## config.mk

```make
export PLATFORM = ihp-sg13g2
export DESIGN_NAME = bcd_clock_ctrl
export DESIGN_NICKNAME = d
export VERILOG_FILES = /design/src/rtl/bcd_clock_pkg.sv /design/src/rtl/bcd_clock_ctrl_prescaler.sv /design/src/rtl/bcd_clock_ctrl.sv
export SDC_FILE = /design/constraint.sdc
export NUM_CORES = 1
export LEC_CHECK = 0
export ABC_AREA = 1
export BUFFER_PORTS_ARGS = -buffer_cell sg13g2_buf_1
export CAP_MARGIN = 20
export CORE_AREA = 25 25 120 170
export CTS_CLUSTER_DIAMETER = 100
export DETAILED_ROUTE_END_ITERATION = 16
export DIE_AREA = 0 0 145 195
export SYNTH_ARGS = -nofsm -noshare
export SYNTH_HDL_FRONTEND = slang
export SYNTH_SLANG_ARGS = --single-unit
```

## constraint.sdc

```tcl
create_clock -name clk -period 3 [get_ports clk]
set_input_delay 0.6 -clock clk [delete_from_list [all_inputs] [get_ports clk]]
set_output_delay 0.6 -clock clk [all_outputs]
set_load 0.02 [all_outputs]
```

## src/rtl/bcd_clock_pkg.sv

```systemverilog
// bcd_clock_pkg
//  Shared definitions for the 12-hour BCD clock: the mode encoding seen on
//  the controller's mode output, BCD digit widths used by the clock and
//  display blocks, and the default divider/burst sizes.
package bcd_clock_pkg;

  // Mode encoding; value 3 is never produced.
  typedef enum logic [1:0] {
    MODE_RUN     = 2'd0,
    MODE_SET_HR  = 2'd1,
    MODE_SET_MIN = 2'd2
  } mode_e;

  // One BCD digit; the hour tens digit only ever holds 0 or 1.
  localparam int BCD_DIGIT_W  = 4;
  localparam int HR_TENS_W    = 1;

  localparam int DEF_TICK_DIV  = 50_000_000;
  localparam int DEF_BLINK_DIV = 25_000_000;
  localparam int DEF_BURST_MIN = 60;
  localparam int DEF_BURST_HR  = 3600;

  // Larger of two integers, used to size the burst counter.
  function automatic int max_int(input int a, input int b);
    if (a > b) begin
      return a;
    end else begin
      return b;
    end
  endfunction

endpackage

```

## src/rtl/bcd_clock_ctrl_prescaler.sv

```systemverilog
// clk_prescaler
//  Parametric free-running divider. Counts 0..DIV-1 while enabled and
//  wraps; o_tick is high for the one cycle in which the count sits at DIV-1
//  and the divider is enabled. i_clr has priority and returns the count to 0.
// Ports
//  i_clk    in  1  system clock, rising edge
//  i_reset  in  1  asynchronous active-high reset
//  i_en     in  1  advance the count this cycle
//  i_clr    in  1  synchronous clear to 0 (wins over i_en)
//  o_tick   out 1  terminal-count strobe
module clk_prescaler #(
  parameter int DIV = 2
) (
  input  logic i_clk,
  input  logic i_reset,
  input  logic i_en,
  input  logic i_clr,
  output logic o_tick
);

  localparam int W = $clog2(DIV);

  logic [W-1:0] r_cnt;
  logic         w_last;

  assign w_last = (r_cnt == W'(DIV - 1));
  assign o_tick = i_en & w_last;

  // Divider count register with clear priority and wrap at DIV-1.
  always_ff @(posedge i_clk or posedge i_reset) begin
    if (i_reset) begin
      r_cnt <= W'(0);
    end else if (i_clr) begin
      r_cnt <= W'(0);
    end else if (i_en) begin
      r_cnt <= w_last ? W'(0) : r_cnt + W'(1);
    end else begin
      r_cnt <= r_cnt;
    end
  end

endmodule

```

## src/rtl/bcd_clock_ctrl.sv

```systemverilog
// bcd_clock_ctrl
//  Sequencer for the 12-hour BCD clock datapath. In RUN it issues one
//  clk_ena pulse every TICK_DIV cycles. In the set modes the time is advanced
//  by bursting back-to-back clk_ena pulses (BURST_HR per hour step,
//  BURST_MIN per minute step), so the datapath needs no load port. Also
//  drives the display blink strobe for the field being set.
// Ports
//  clk       in  1  system clock, rising edge
//  reset     in  1  asynchronous active-high reset, clears all state
//  btn_mode  in  1  single-cycle pulse: RUN -> SET_HR -> SET_MIN -> RUN
//  btn_inc   in  1  single-cycle pulse: step the field being set
//  clk_ena   out 1  registered enable to the clock datapath
//  mode      out 2  0=RUN, 1=SET_HR, 2=SET_MIN
//  busy      out 1  high while an enable burst is in progress
//  blink     out 1  display blank strobe for the selected field
module bcd_clock_ctrl
  import bcd_clock_pkg::*;
#(
  parameter int TICK_DIV  = DEF_TICK_DIV,
  parameter int BURST_MIN = DEF_BURST_MIN,
  parameter int BURST_HR  = DEF_BURST_HR,
  parameter int BLINK_DIV = DEF_BLINK_DIV
) (
  input  logic       clk,
  input  logic       reset,
  input  logic       btn_mode,
  input  logic       btn_inc,
  output logic       clk_ena,
  output logic [1:0] mode,
  output logic       busy,
  output logic       blink
);

  localparam int CNT_W = $clog2(max_int(BURST_HR, BURST_MIN) + 1);

  mode_e            r_mode;
  logic [CNT_W-1:0] r_cnt;
  logic             r_busy;
  logic             r_clk_ena;
  logic             r_blink;

  mode_e            w_mode_next;
  logic [CNT_W-1:0] w_cnt_next;
  logic             w_busy_next;
  logic             w_ena_next;
  logic             w_blink_next;
  logic             w_run_tick;
  logic             w_blink_tick;
  logic             w_in_run;

  assign w_in_run = (r_mode == MODE_RUN);

  // Run-mode one-second divider; held at 0 outside RUN so the first tick
  // after returning to RUN lands a full TICK_DIV cycles later.
  clk_prescaler #(
    .DIV (TICK_DIV)
  ) u_tick_div (
    .i_clk   (clk),
    .i_reset (reset),
    .i_en    (w_in_run),
    .i_clr   (!w_in_run),
    .o_tick  (w_run_tick)
  );

  // Blink divider; runs through both set modes (and during bursts) and is
  // cleared in RUN.
  clk_prescaler #(
    .DIV (BLINK_DIV)
  ) u_blink_div (
    .i_clk   (clk),
    .i_reset (reset),
    .i_en    (!w_in_run),
    .i_clr   (w_in_run),
    .o_tick  (w_blink_tick)
  );

  // Next-state logic: mode FSM, burst counter, enable and blink.
  always_comb begin
    w_mode_next  = r_mode;
    w_cnt_next   = r_cnt;
    w_busy_next  = r_busy;
    w_ena_next   = 1'b0;
    w_blink_next = r_blink;

    if (r_busy) begin
      // r_cnt counts pulses still owed including the one now on clk_ena;
      // the burst closes when the last one has been shown, so the counter
      // never decrements past zero. Buttons are ignored here.
      w_cnt_next  = r_cnt - CNT_W'(1);
      w_busy_next = (r_cnt != CNT_W'(1));
      w_ena_next  = w_busy_next;
    end else begin
      case (r_mode)
        MODE_RUN: begin
          if (btn_mode) begin
            w_mode_next = MODE_SET_HR;
          end else begin
            w_ena_next = w_run_tick;
          end
        end
        MODE_SET_HR: begin
          if (btn_mode) begin
            w_mode_next = MODE_SET_MIN;
          end else if (btn_inc) begin
            w_cnt_next  = CNT_W'(BURST_HR);
            w_busy_next = 1'b1;
            w_ena_next  = 1'b1;
          end else begin
            w_cnt_next = r_cnt;
          end
        end
        MODE_SET_MIN: begin
          if (btn_mode) begin
            w_mode_next = MODE_RUN;
          end else if (btn_inc) begin
            w_cnt_next  = CNT_W'(BURST_MIN);
            w_busy_next = 1'b1;
            w_ena_next  = 1'b1;
          end else begin
            w_cnt_next = r_cnt;
          end
        end
        default: begin
          w_mode_next = MODE_RUN;
        end
      endcase
    end

    // Field is shown solid while a burst runs; after it the blink resumes
    // from the solid state on the next divider tick.
    if (w_mode_next == MODE_RUN) begin
      w_blink_next = 1'b0;
    end else if (w_busy_next) begin
      w_blink_next = 1'b1;
    end else if (w_blink_tick) begin
      w_blink_next = ~r_blink;
    end else begin
      w_blink_next = r_blink;
    end
  end

  // State and output registers.
  always_ff @(posedge clk or posedge reset) begin
    if (reset) begin
      r_mode    <= MODE_RUN;
      r_cnt     <= CNT_W'(0);
      r_busy    <= 1'b0;
      r_clk_ena <= 1'b0;
      r_blink   <= 1'b0;
    end else begin
      r_mode    <= w_mode_next;
      r_cnt     <= w_cnt_next;
      r_busy    <= w_busy_next;
      r_clk_ena <= w_ena_next;
      r_blink   <= w_blink_next;
    end
  end

  assign clk_ena = r_clk_ena;
  assign mode    = r_mode;
  assign busy    = r_busy;
  assign blink   = r_blink;

endmodule

```

==> impl_results.md, run 1 <==
* Run status: complete, but fails checks
* Failing checks: max-fanout violations
* Number of port buffers at 8
* Leakage at approximately 430 nW
* Area growth, synth to finish at 16.28%
* Fillers at around 750
* Post-synthesis average cell area at between 15 and 20 um^2
* Via density at between 5 and 6
* Post-route antenna net violation count at 0
* DP Wirelength at between 6 and 7 mm
* Core area at roughly 13000 um^2
* Ports at 9
* Routed WL per cell at 19.54 um
* # Post-CTS Setup Buffers at 0
* Sequential Area at roughly 3300 um^2
* Top cell type's share of synthesized area at approximately 57%
* Fmax at between 500 and 600 MHz
* WP data arrival at about 2.1 ns
* Routed WL at approximately 8.5 mm
* P per Cell Area at about 440 nW/um^2
* # nets final at 431
* Relative slew slack at a little over four fifths
* Max-cap violation count at 0
* Initial antenna violation count at 0
* Yosys warns at 1
* Gpl congestion at about 0.48
* Pins over their fanout limit at 1
* CTS max path bufs at 2
* PostCTS Resize Cnt at 0
* Largest net degree at the start of global routing at 17
* Hold_sp: u_tick_div.r_cnt[0]
* Setup TNS at 0 ns
* Area of the multi-input gates at approximately 2200 um^2
* Synth area leader: dfrbpq_1
* Metal4 wire length at approximately 130 um
* DR DRC count at 0
* Period utilization at around 65%
* Count of final setup violators at 0
* CTS tree: built
* First-pass GRT wire length at roughly 15 mm
* Full die area at 28280 um^2
* R2r setup slk at 1.06 ns
* Core Rows at 37
* Post-Place Cells at between 400 and 500
* Reg2reg path depth at 12
* H-tree levels at 4
* Starting density of the core at ~45%
* Cell depth of the worst hold path at 1
* Hold-fix buffers, CTS at 0
* Total nets after synthesis at between 300 and 400
* Register bit total from synthesis at 68
* Crit. End Element: flip-flop
* Root buffer cell: buf_8
* RSZ-0062 raised after global routing: false
* Routed length on Metal3 at 3.531 mm
* Total GRT Usage at 4.459%
* Slew Viols, Final at 0
* Clock slew at reported path FFs at 0.03 ns
* Min-Delay Path Class: reg2reg
* GRT overflow at 0
* TritonRoute pass-1 iters at 4
* Mapped Cells at 388
* Hold Fails Final Rpt at 0
* Worst-Skew Late Latency at between 0.2 and 0.3 ns
* Clk sinks at 68
* Crit start category: flip-flop
* Via Count at ~2600
* Req. time, crit path at ~3.2 ns
* Peak VDD IR at 0.003713 V
* Seq/Total Area, Yosys at a little under three fifths
* Setup CP Type: reg2reg
* Min Tclk post-route at roughly 1.9 ns
* Worst Hold Path EP: u_tick_div.r_cnt[0]
* Worst R2R Start: u_tick_div.r_cnt[0]
* Die extent in x at between 100 and 150 um
* Least-Margin Pin Slew at around 0.39 ns
* Synth Cell Area at 5895 um^2
* CP Max Fanout at 5
* Number of tapcells at 0
* Share of layout cells above drive strength 1 at ~6.6%
* Post-Layout Cell Count at between 400 and 500
* Distinct cells, synth at 21
* Top post-synthesis cells by area: dfrbpq_1 (57%), nor2_1 (10%), nor3_1 (7.1%)
* DIE HEIGHT at just under 200 um
* Cts bufs inserted at 17
* Number of DRC markers in iteration 0 at approximately 120
* Metal2 WL at around 4.9 mm
* Final Skew at between 0.005 and 0.006 ns
* Terminus of the critical flop-to-flop path: u_tick_div.r_cnt[22]
* # diodes at 0
* Number of global-route vias before repair at 2620
[per-stage QoR]
| stage | power [mW] | setup slack [ns] | util [%] | cell area (um^2) | hold slack [ns] |
|---|---|---|---|---|---|
| after detailed placement | 1.876 | 1.074 | 45.67 | 6040 | 0.2737 |
| after global routing | 3.116 | 0.7687 | 51.83 | 6855 | 0.2932 |
| after floorplan | 1.756 | 1.004 | - | 5895 | 0.2579 |
| after global placement | 1.862 | 1.104 | 45.67 | 6040 | 0.2682 |
| after CTS | 3.022 | 1.050 | 51.83 | 6855 | 0.2813 |
| final | 2.997 | 1.057 | 51.83 | 6855 | 0.2783 |
[synthesized netlist by cell type, drive strengths merged]
cell type  number
a22oi           4
dfrbpq         68
nand2          35
nand3          10
and2            3
nor2           83
nand2b          3
nor3           54
nor4            5
a21oi           7
nand4           6
inv            63
nor2b          13
and3            1
buf             5
mux2            1
o21ai          27
[cell usage in the layout, fill, tap and decap left out]
master     n
nor3_2     8
mux2_1     1
nand2_2    2
nor2b_2    1
nor2_1    82
a22oi_1    4
nand2_1   33
buf_8      1
and3_1     1
a21oi_1    7
o21ai_1   27
inv_1     75
dfrbpq_1  68
buf_1     25
nor2b_1   12
nand4_1    6
nor3_1    46
buf_16    16
nand2b_1   3
nor4_1     5
and2_1     3
nor2_2     1
nand3_1   10
[how the worst max path moves through the flow]
stage	cells after the start	startpoint	to	slack, ns
after global placement	12	u_tick_div.r_cnt[0]	u_tick_div.r_cnt[22]	1.10
after floorplan	1	reset	blink	1.00
after CTS	12	u_tick_div.r_cnt[0]	u_tick_div.r_cnt[22]	1.05
after global routing	12	u_tick_div.r_cnt[0]	u_tick_div.r_cnt[23]	0.77
final	12	u_tick_div.r_cnt[0]	u_tick_div.r_cnt[22]	1.06
after detailed placement	12	u_tick_div.r_cnt[0]	u_tick_div.r_cnt[23]	1.07
[where the power goes]
part	internal, mW	switching, mW
clock network	0.808	0.323
registers	1.42	0.0627
logic	0.125	0.256
[logic make-up after synthesis]
family / count (synthesis) / synth area share (%)
multiplexers: 1 / 0.3078
buffers and inverters: 68 / 6.433
AO/OA/AOI/OAI: 38 / 5.969
flip-flops: 68 / 56.51
AND/OR/NAND/NOR: 213 / 30.78
[sequential cells by signal (all words and copies together) (netlist names)]
| register | count |
|---|---|
| u_tick_div.r_cnt | 26 |
| u_blink_div.r_cnt | 25 |
| r_cnt | 12 |
| mode | 2 |
| blink | 1 |
| busy | 1 |
| clk_ena | 1 |
[area by class of cell]
type                       count  area share (%)
clock buffer                  17           10.93
clock inverter                12          0.9529
sequential                    68           48.60
multi-input combinational    252           31.87
inverter                      63           5.003
timing repair buffer          25           2.647
[metal layers]
layer | vias up | global-route usage (%) | part of all wire (%)
Metal4 | 0 | 0 | 1.6
Metal3 | 37 | 6.759 | 41
Metal2 | 1134 | 11.62 | 57
Metal1 | 1398 | - | -
Metal5 | - | 0 | 0
[worst max-delay path: stages (launching register included)]
cell and delay (ns):
dfrbpq_1 0.20, nand2_2 0.08, nor3_2 0.13, nand4_1 0.21
nor3_2 0.16, nand3_1 0.17, nor3_2 0.18, nand3_1 0.24
nor2_2 0.18, nand2_1 0.11, nor2b_2 0.07, nor2_1 0.04
nor2_1 0.05
Power figures use the tool's default switching activity.
==> run 2, diff against run 1 <==
clock period = 1.6 ns   (was 3 ns; I/O delays follow)
==> impl_results.md, run 2 (same netlist as run 1, synthesis figures left out) <==
* Metal4 wire length at 169 um (+26%)
* Die extent in x at 145 um (unchanged)
* H-tree levels at 4 (unchanged)
* GRT overflow at 0 (unchanged)
* Least-Margin Pin Slew at 0.3139 ns (-0.07535 ns)
* Number of port buffers at 8 (unchanged)
* Core area at 13230 um^2 (unchanged)
* Total GRT Usage at 4.754% (+0.30 points)
* Fillers at 729 (-2.5%)
* CTS max path bufs at 2 (unchanged)
* Worst-Skew Late Latency at 0.29 ns (about the same)
* DR DRC count at 0 (unchanged)
* Crit. End Element: flip-flop
* Initial antenna violation count at 0 (unchanged)
* Relative slew slack at 87.48% (+3.0 points)
* Final Skew at 0.007501 ns (+0.002259 ns)
* Period utilization at 98.90% (+34 points)
* Number of tapcells at 0 (unchanged)
* P per Cell Area at 788.2 nW/um^2 (+80%)
* Commonest cells after routing, fill and taps aside: nor2_1 (75), inv_1 (72), dfrbpq_1 (64)
* CP Max Fanout at 4 (-1)
* Number of DRC markers in iteration 0 at 195 (+64%)
* Hold WS at 0.2675 ns (-0.01078 ns)
* Full die area at 28280 um^2 (unchanged)
* Placed instance area at 6191 um^2 (+2.5%)
* Min-Delay Path Class: in2async
* Ports at 9 (unchanged)
* Via Count at 2737 (+6.5%)
* Leakage at 416.5 nW (-4.1%)
* Crit start category: flip-flop
* Starting density of the core at 44.57% (unchanged)
* Core Rows at 37 (unchanged)
* Fmax at 631.9 MHz (+23%)
* # nets final at 468 (+8.6%)
* Min Tclk post-route at 1.582 ns (-0.3605 ns)
* Peak VDD IR at 0.01162 V (+210%)
* Share of layout cells above drive strength 1 at 11.60% (+5.0 points)
* First-pass GRT wire length at 15.73 mm (+7.2%)
* R2r setup slk at 0.02 ns (-1.04 ns)
* Clk sinks at 68 (unchanged)
* Top reg by flops: u_tick_div.r_cnt
* Number of global-route vias before repair at 2686 (+2.5%)
* Routed WL at 9.499 mm (+11%)
* Req. time, crit path at 1.77 ns (-1.40 ns)
* Routed length on Metal3 at 3.892 mm (+10%)
* Metal2 WL at 5.437 mm (+12%)
* Setup CP Type: reg2reg
* Run status: complete, but fails checks
* # diodes at 0 (unchanged)
* Pins over their fanout limit at 1 (unchanged)
* CTS tree: built
* Via density at 5.774 (-1.8%)
* DIE HEIGHT at 195 um (unchanged)
* Cts bufs inserted at 17 (unchanged)
* Post-route antenna net violation count at 0 (unchanged)
* Number of flip-flops in the largest register at 26 (unchanged)
* Largest net degree at the start of global routing at 17 (unchanged)
* Failing checks: max-fanout violations
* Max-cap violation count at 0 (unchanged)
* Root buffer cell: buf_8
* Count of final setup violators at 0 (unchanged)
* Gpl congestion at 0.4561 (-4.8%)
* WP data arrival at 1.75 ns (-0.36 ns)
* TritonRoute pass-1 iters at 4 (unchanged)
* Largest regs: u_tick_div.r_cnt x26, u_blink_div.r_cnt x25, r_cnt x12
* Hold Fails Final Rpt at 0 (unchanged)
* Clock slew at reported path FFs at 0.03 ns (about the same)
* Slew Viols, Final at 0 (unchanged)
* DP Wirelength at 6.909 mm (+8.4%)
* Post-layout instance area at 7214 um^2 (+5.2%)
* Area growth, synth to finish at 22.38%
* RSZ-0062 raised after global routing: true
* Most common cell after layout, fill and taps aside: nor2_1
* Routed WL per cell at 20.04 um (+2.5%)
* Setup TNS at 0 ns (unchanged)
==> run 2: final timing paths <==
| kind | startpoint | endpoint | cells past startpoint |
|---|---|---|---|
| max | u_tick_div.r_cnt[1] | u_tick_div.r_cnt[24] | 12 |
| min | reset | blink | 2 |
| max reg2reg | u_tick_div.r_cnt[1] | u_tick_div.r_cnt[24] | 12 |
| min reg2reg | r_cnt[2] | r_cnt[2] | 2 |
| max in group asynchronous | reset | u_tick_div.r_cnt[16] | 4 |
| min in group clk | r_cnt[2] | r_cnt[2] | 2 |
==> run 2: area by class of cell <==
| type | instances | area, um^2 | area share [%] |
|---|---|---|---|
| Sequential cell | 68 | 3339 | 46.28 |
| Timing Repair Buffer | 62 | 469.9 | 6.514 |
| Clock inverter | 12 | 65.32 | 0.9054 |
| Clock buffer | 17 | 749.3 | 10.39 |
| Inverter | 63 | 348.4 | 4.829 |
| Multi-Input combinational cell | 252 | 2243 | 31.09 |
==> run 2: per-layer routing <==
metal	part of all wire, %	up-vias	global-route usage (%)
Metal4	1.8	0	0.03175
Metal2	57	1225	12.56
Metal3	41	38	7.053
Metal1	-	1474	-
Metal5	0	-	0
==> run 2: worst max-delay path: stages (launching register included) <==
cell,delay (ns)
dfrbpq_2,0.19
nand2_2,0.07
nor3_2,0.08
nand4_1,0.15
nor3_2,0.13
nand3_1,0.14
nor3_2,0.12
nand3_1,0.09
buf_4,0.11
nor3_2,0.16
buf_1,0.11
o21ai_1,0.06
nor2b_1,0.06
==> run 2: power breakdown <==
part           switching, mW  internal (mW)  total, mW
Sequential             0.116           2.67       2.79
Clock                  0.600           1.52       2.12
Combinational          0.514          0.266      0.781
Total                   1.23           4.46       5.69
==> run 2: timing repair <==
action,in CTS,in global routing
pin swaps,1,11
setup buffers,1,16
endpoints found under the setup margin,2,21
hold buffers,0,0
resized for setup,1,20
==> run 2: through the flow <==
stage	utilization, %	setup WS, ns	instances	power [mW]
floorplan	-	-0.01207	388	3.289
global placement	46.81	0.06141	428	3.523
detailed placement	46.81	0.02187	428	3.545
CTS	53.11	0.04437	458	5.687
global route	54.55	-0.1757	474	5.928
finish	54.55	0.01759	474	5.686
==> run 3, diff against run 2 <==
PLACE_DENSITY = 0.62   (was unset)
SETUP_SLACK_MARGIN = 0.15   (was unset)
clock period = 2.1 ns   (was 1.6 ns; I/O delays follow)
==> impl_results.md, run 3 (same netlist as run 1, synthesis figures left out) <==
* Sequential Area at 3339 um^2 (unchanged)
* Largest regs: u_tick_div.r_cnt x26, u_blink_div.r_cnt x25, r_cnt x12
* Pins over their fanout limit at 1 (unchanged)
* Fillers at 732 (+0.41%)
* TritonRoute pass-1 iters at 6 (+2)
* Period utilization at 89.55% (-9.4 points)
* Leakage at 423.1 nW (+1.6%)
* Starting density of the core at 44.57% (unchanged)
* CTS tree: built
* DR DRC count at 0 (unchanged)
* Comb power frac at 13.2% (-0.5 points)
* Initial antenna violation count at 0 (unchanged)
* Worst-Skew Late Latency at 0.29 ns (about the same)
* Setup crit start: u_blink_div.r_cnt[0]
* Setup TNS at 0 ns (unchanged)
* # diodes at 0 (unchanged)
* Clk sinks at 68 (unchanged)
* Total GRT Usage at 4.591% (-0.16 points)
* Via density at 5.797 (+0.40%)
* Die extent in x at 145 um (unchanged)
* Sequential power share at 49.4% (+0.3 points)
* Peak VDD IR at 0.005104 V (-56%)
* Cts bufs inserted at 17 (unchanged)
* Reg2reg path depth at 12 (unchanged)
* Ports at 9 (unchanged)
* Hold-fix buffers, CTS at 0 (unchanged)
* Number of flip-flops in the largest register at 26 (unchanged)
* Number of tapcells at 0 (unchanged)
* Routed WL per cell at 19.89 um (-0.76%)
* Core Rows at 37 (unchanged)
* Min Tclk post-route at 1.880 ns (+0.2980 ns)
* Sw Share at 21.43% (-0.21 points)
* Commonest cells after routing, fill and taps aside: nor2_1 (79), inv_1 (74), dfrbpq_1 (64)
* H-tree levels at 4 (unchanged)
* # nets final at 458 (-2.1%)
* Worst Hold Path EP: u_tick_div.r_cnt[0]
* Hold_sp: u_tick_div.r_cnt[0]
* Least-Margin Pin Slew at 0.3874 ns (+0.07343 ns)
* Failing checks: max-fanout violations
* DIE HEIGHT at 195 um (unchanged)
* Count of final setup violators at 0 (unchanged)
* Relative slew slack at 84.55% (-2.9 points)
* Largest net degree at the start of global routing at 17 (unchanged)
* Share of layout cells above drive strength 1 at 9.483% (-2.1 points)
* Slew Viols, Final at 0 (unchanged)
* CTS max path bufs at 2 (unchanged)
* Full die area at 28280 um^2 (unchanged)
* Final core utilization at 53.71% (-0.84 points)
* Max-cap violation count at 0 (unchanged)
* Metal3 GRT Util at 6.857% (-0.20 points)
* P per Cell Area at 605.9 nW/um^2 (-23%)
* R2r setup slk at 0.22 ns (+0.20 ns)
* DP Wirelength at 6.678 mm (-3.3%)
* Post-route antenna net violation count at 0 (unchanged)
* Root buffer cell: buf_8
* Setup CP Type: reg2reg
* GRT overflow at 0 (unchanged)
* WP data arrival at 2.05 ns (+0.30 ns)
* Metal4 Track Usage GR at 0.09525% (+0.064 points)
* Area of the multi-input gates at 2221 um^2 (-0.97%)
* Grt Metal2 use at 12.00% (-0.56 points)
* Clk pwr share at 37.4% (+0.2 points)
* Number of global-route vias before repair at 2550 (-5.1%)
* Top reg by flops: u_tick_div.r_cnt
* Area growth, synth to finish at 20.50%
* Routed WL at 9.228 mm (-2.9%)
* CP Max Fanout at 4 (unchanged)
* Crit. End Element: flip-flop
* Via Count at 2690 (-1.7%)
* Hold Fails Final Rpt at 0 (unchanged)
* Req. time, crit path at 2.27 ns (+0.50 ns)
* Number of DRC markers in iteration 0 at 128 (-34%)
* Terminus of the critical flop-to-flop path: u_blink_div.r_cnt[24]
* Crit start category: flip-flop
* Worst R2R Start: u_blink_div.r_cnt[0]
* GR peak layer: Metal2
* Final Skew at 0.009011 ns (+0.001510 ns)
* Gpl congestion at 0.4577 (+0.35%)
* First-pass GRT wire length at 14.87 mm (-5.5%)
* Fmax at 531.8 MHz (-16%)
* Min-Delay Path Class: reg2reg
* Core area at 13230 um^2 (unchanged)
* NetSw at 0.9223 mW (-25%)
* Hold WS at 0.2607 ns (-0.006834 ns)
* Run status: complete, but fails checks
* Cell depth of the worst hold path at 1
* Most common cell after layout, fill and taps aside: nor2_1
* RSZ-0062 raised after global routing: true
* Internal at 3.381 mW (-24%)
* Clock slew at reported path FFs at 0.03 ns (about the same)
* Number of port buffers at 8 (unchanged)
-- run 3: worst max-delay path by stage --
stage | slack (ns) | depth (start not counted) | to
after global placement | 0.31 | 11 | u_tick_div.r_cnt[19]
after floorplan | 0.28 | 1 | blink
after detailed placement | 0.22 | 12 | u_tick_div.r_cnt[22]
after global routing | 0.08 | 13 | u_blink_div.r_cnt[23]
after CTS | 0.21 | 12 | u_tick_div.r_cnt[22]
final | 0.22 | 12 | u_blink_div.r_cnt[24]
-- run 3: power by group through the flow --
stage	clock network, mW	registers, mW	logic (mW)
after global placement	0	2.13	0.541
after global routing	1.69	2.14	0.657
after floorplan	0	2.13	0.378
final	1.61	2.12	0.569
after detailed placement	0	2.13	0.547
after CTS	1.64	2.12	0.555
-- run 3: final cells by class --
type	count	share of cell area, %
Sequential cell	68	47.00
Multi-Input combinational cell	252	31.26
Clock inverter	12	0.9195
Clock buffer	17	10.55
Timing Repair Buffer	52	5.415
Inverter	63	4.853
-- run 3: through the flow --
step	setup WS [ns]	instance area, um^2	total power [mW]	instances
floorplan	0.2845	5895	2.509	388
global placement	0.3137	6062	2.672	411
detailed placement	0.2200	6062	2.680	411
CTS	0.2095	6877	4.310	440
global route	0.07664	7103	4.493	464
finish	0.2195	7103	4.304	464
-- run 3: worst max-delay path: stages, from the launching register on --
cell	delay [ns]
dfrbpq_2	0.19
nand2_2	0.06
nor3_2	0.14
nand4_1	0.22
nor3_2	0.19
nand3_1	0.19
nor3_2	0.15
nand3_1	0.12
buf_4	0.11
nor3_2	0.15
nand2_2	0.09
nand2_1	0.04
nor2b_2	0.10
-- run 3: routing by layer --
| layer | vias to the layer above | wire, um |
|---|---|---|
| Metal1 | 1459 | - |
| Metal2 | 1186 | 5274 |
| Metal3 | 43 | 3732 |
| Metal4 | 2 | 199 |
| Metal5 | - | 21 |
-- run 3: what timing repair did --
action	in CTS	in global routing
endpoints found under the setup margin	0	14
setup buffers	0	24
gates resized for setup	0	14
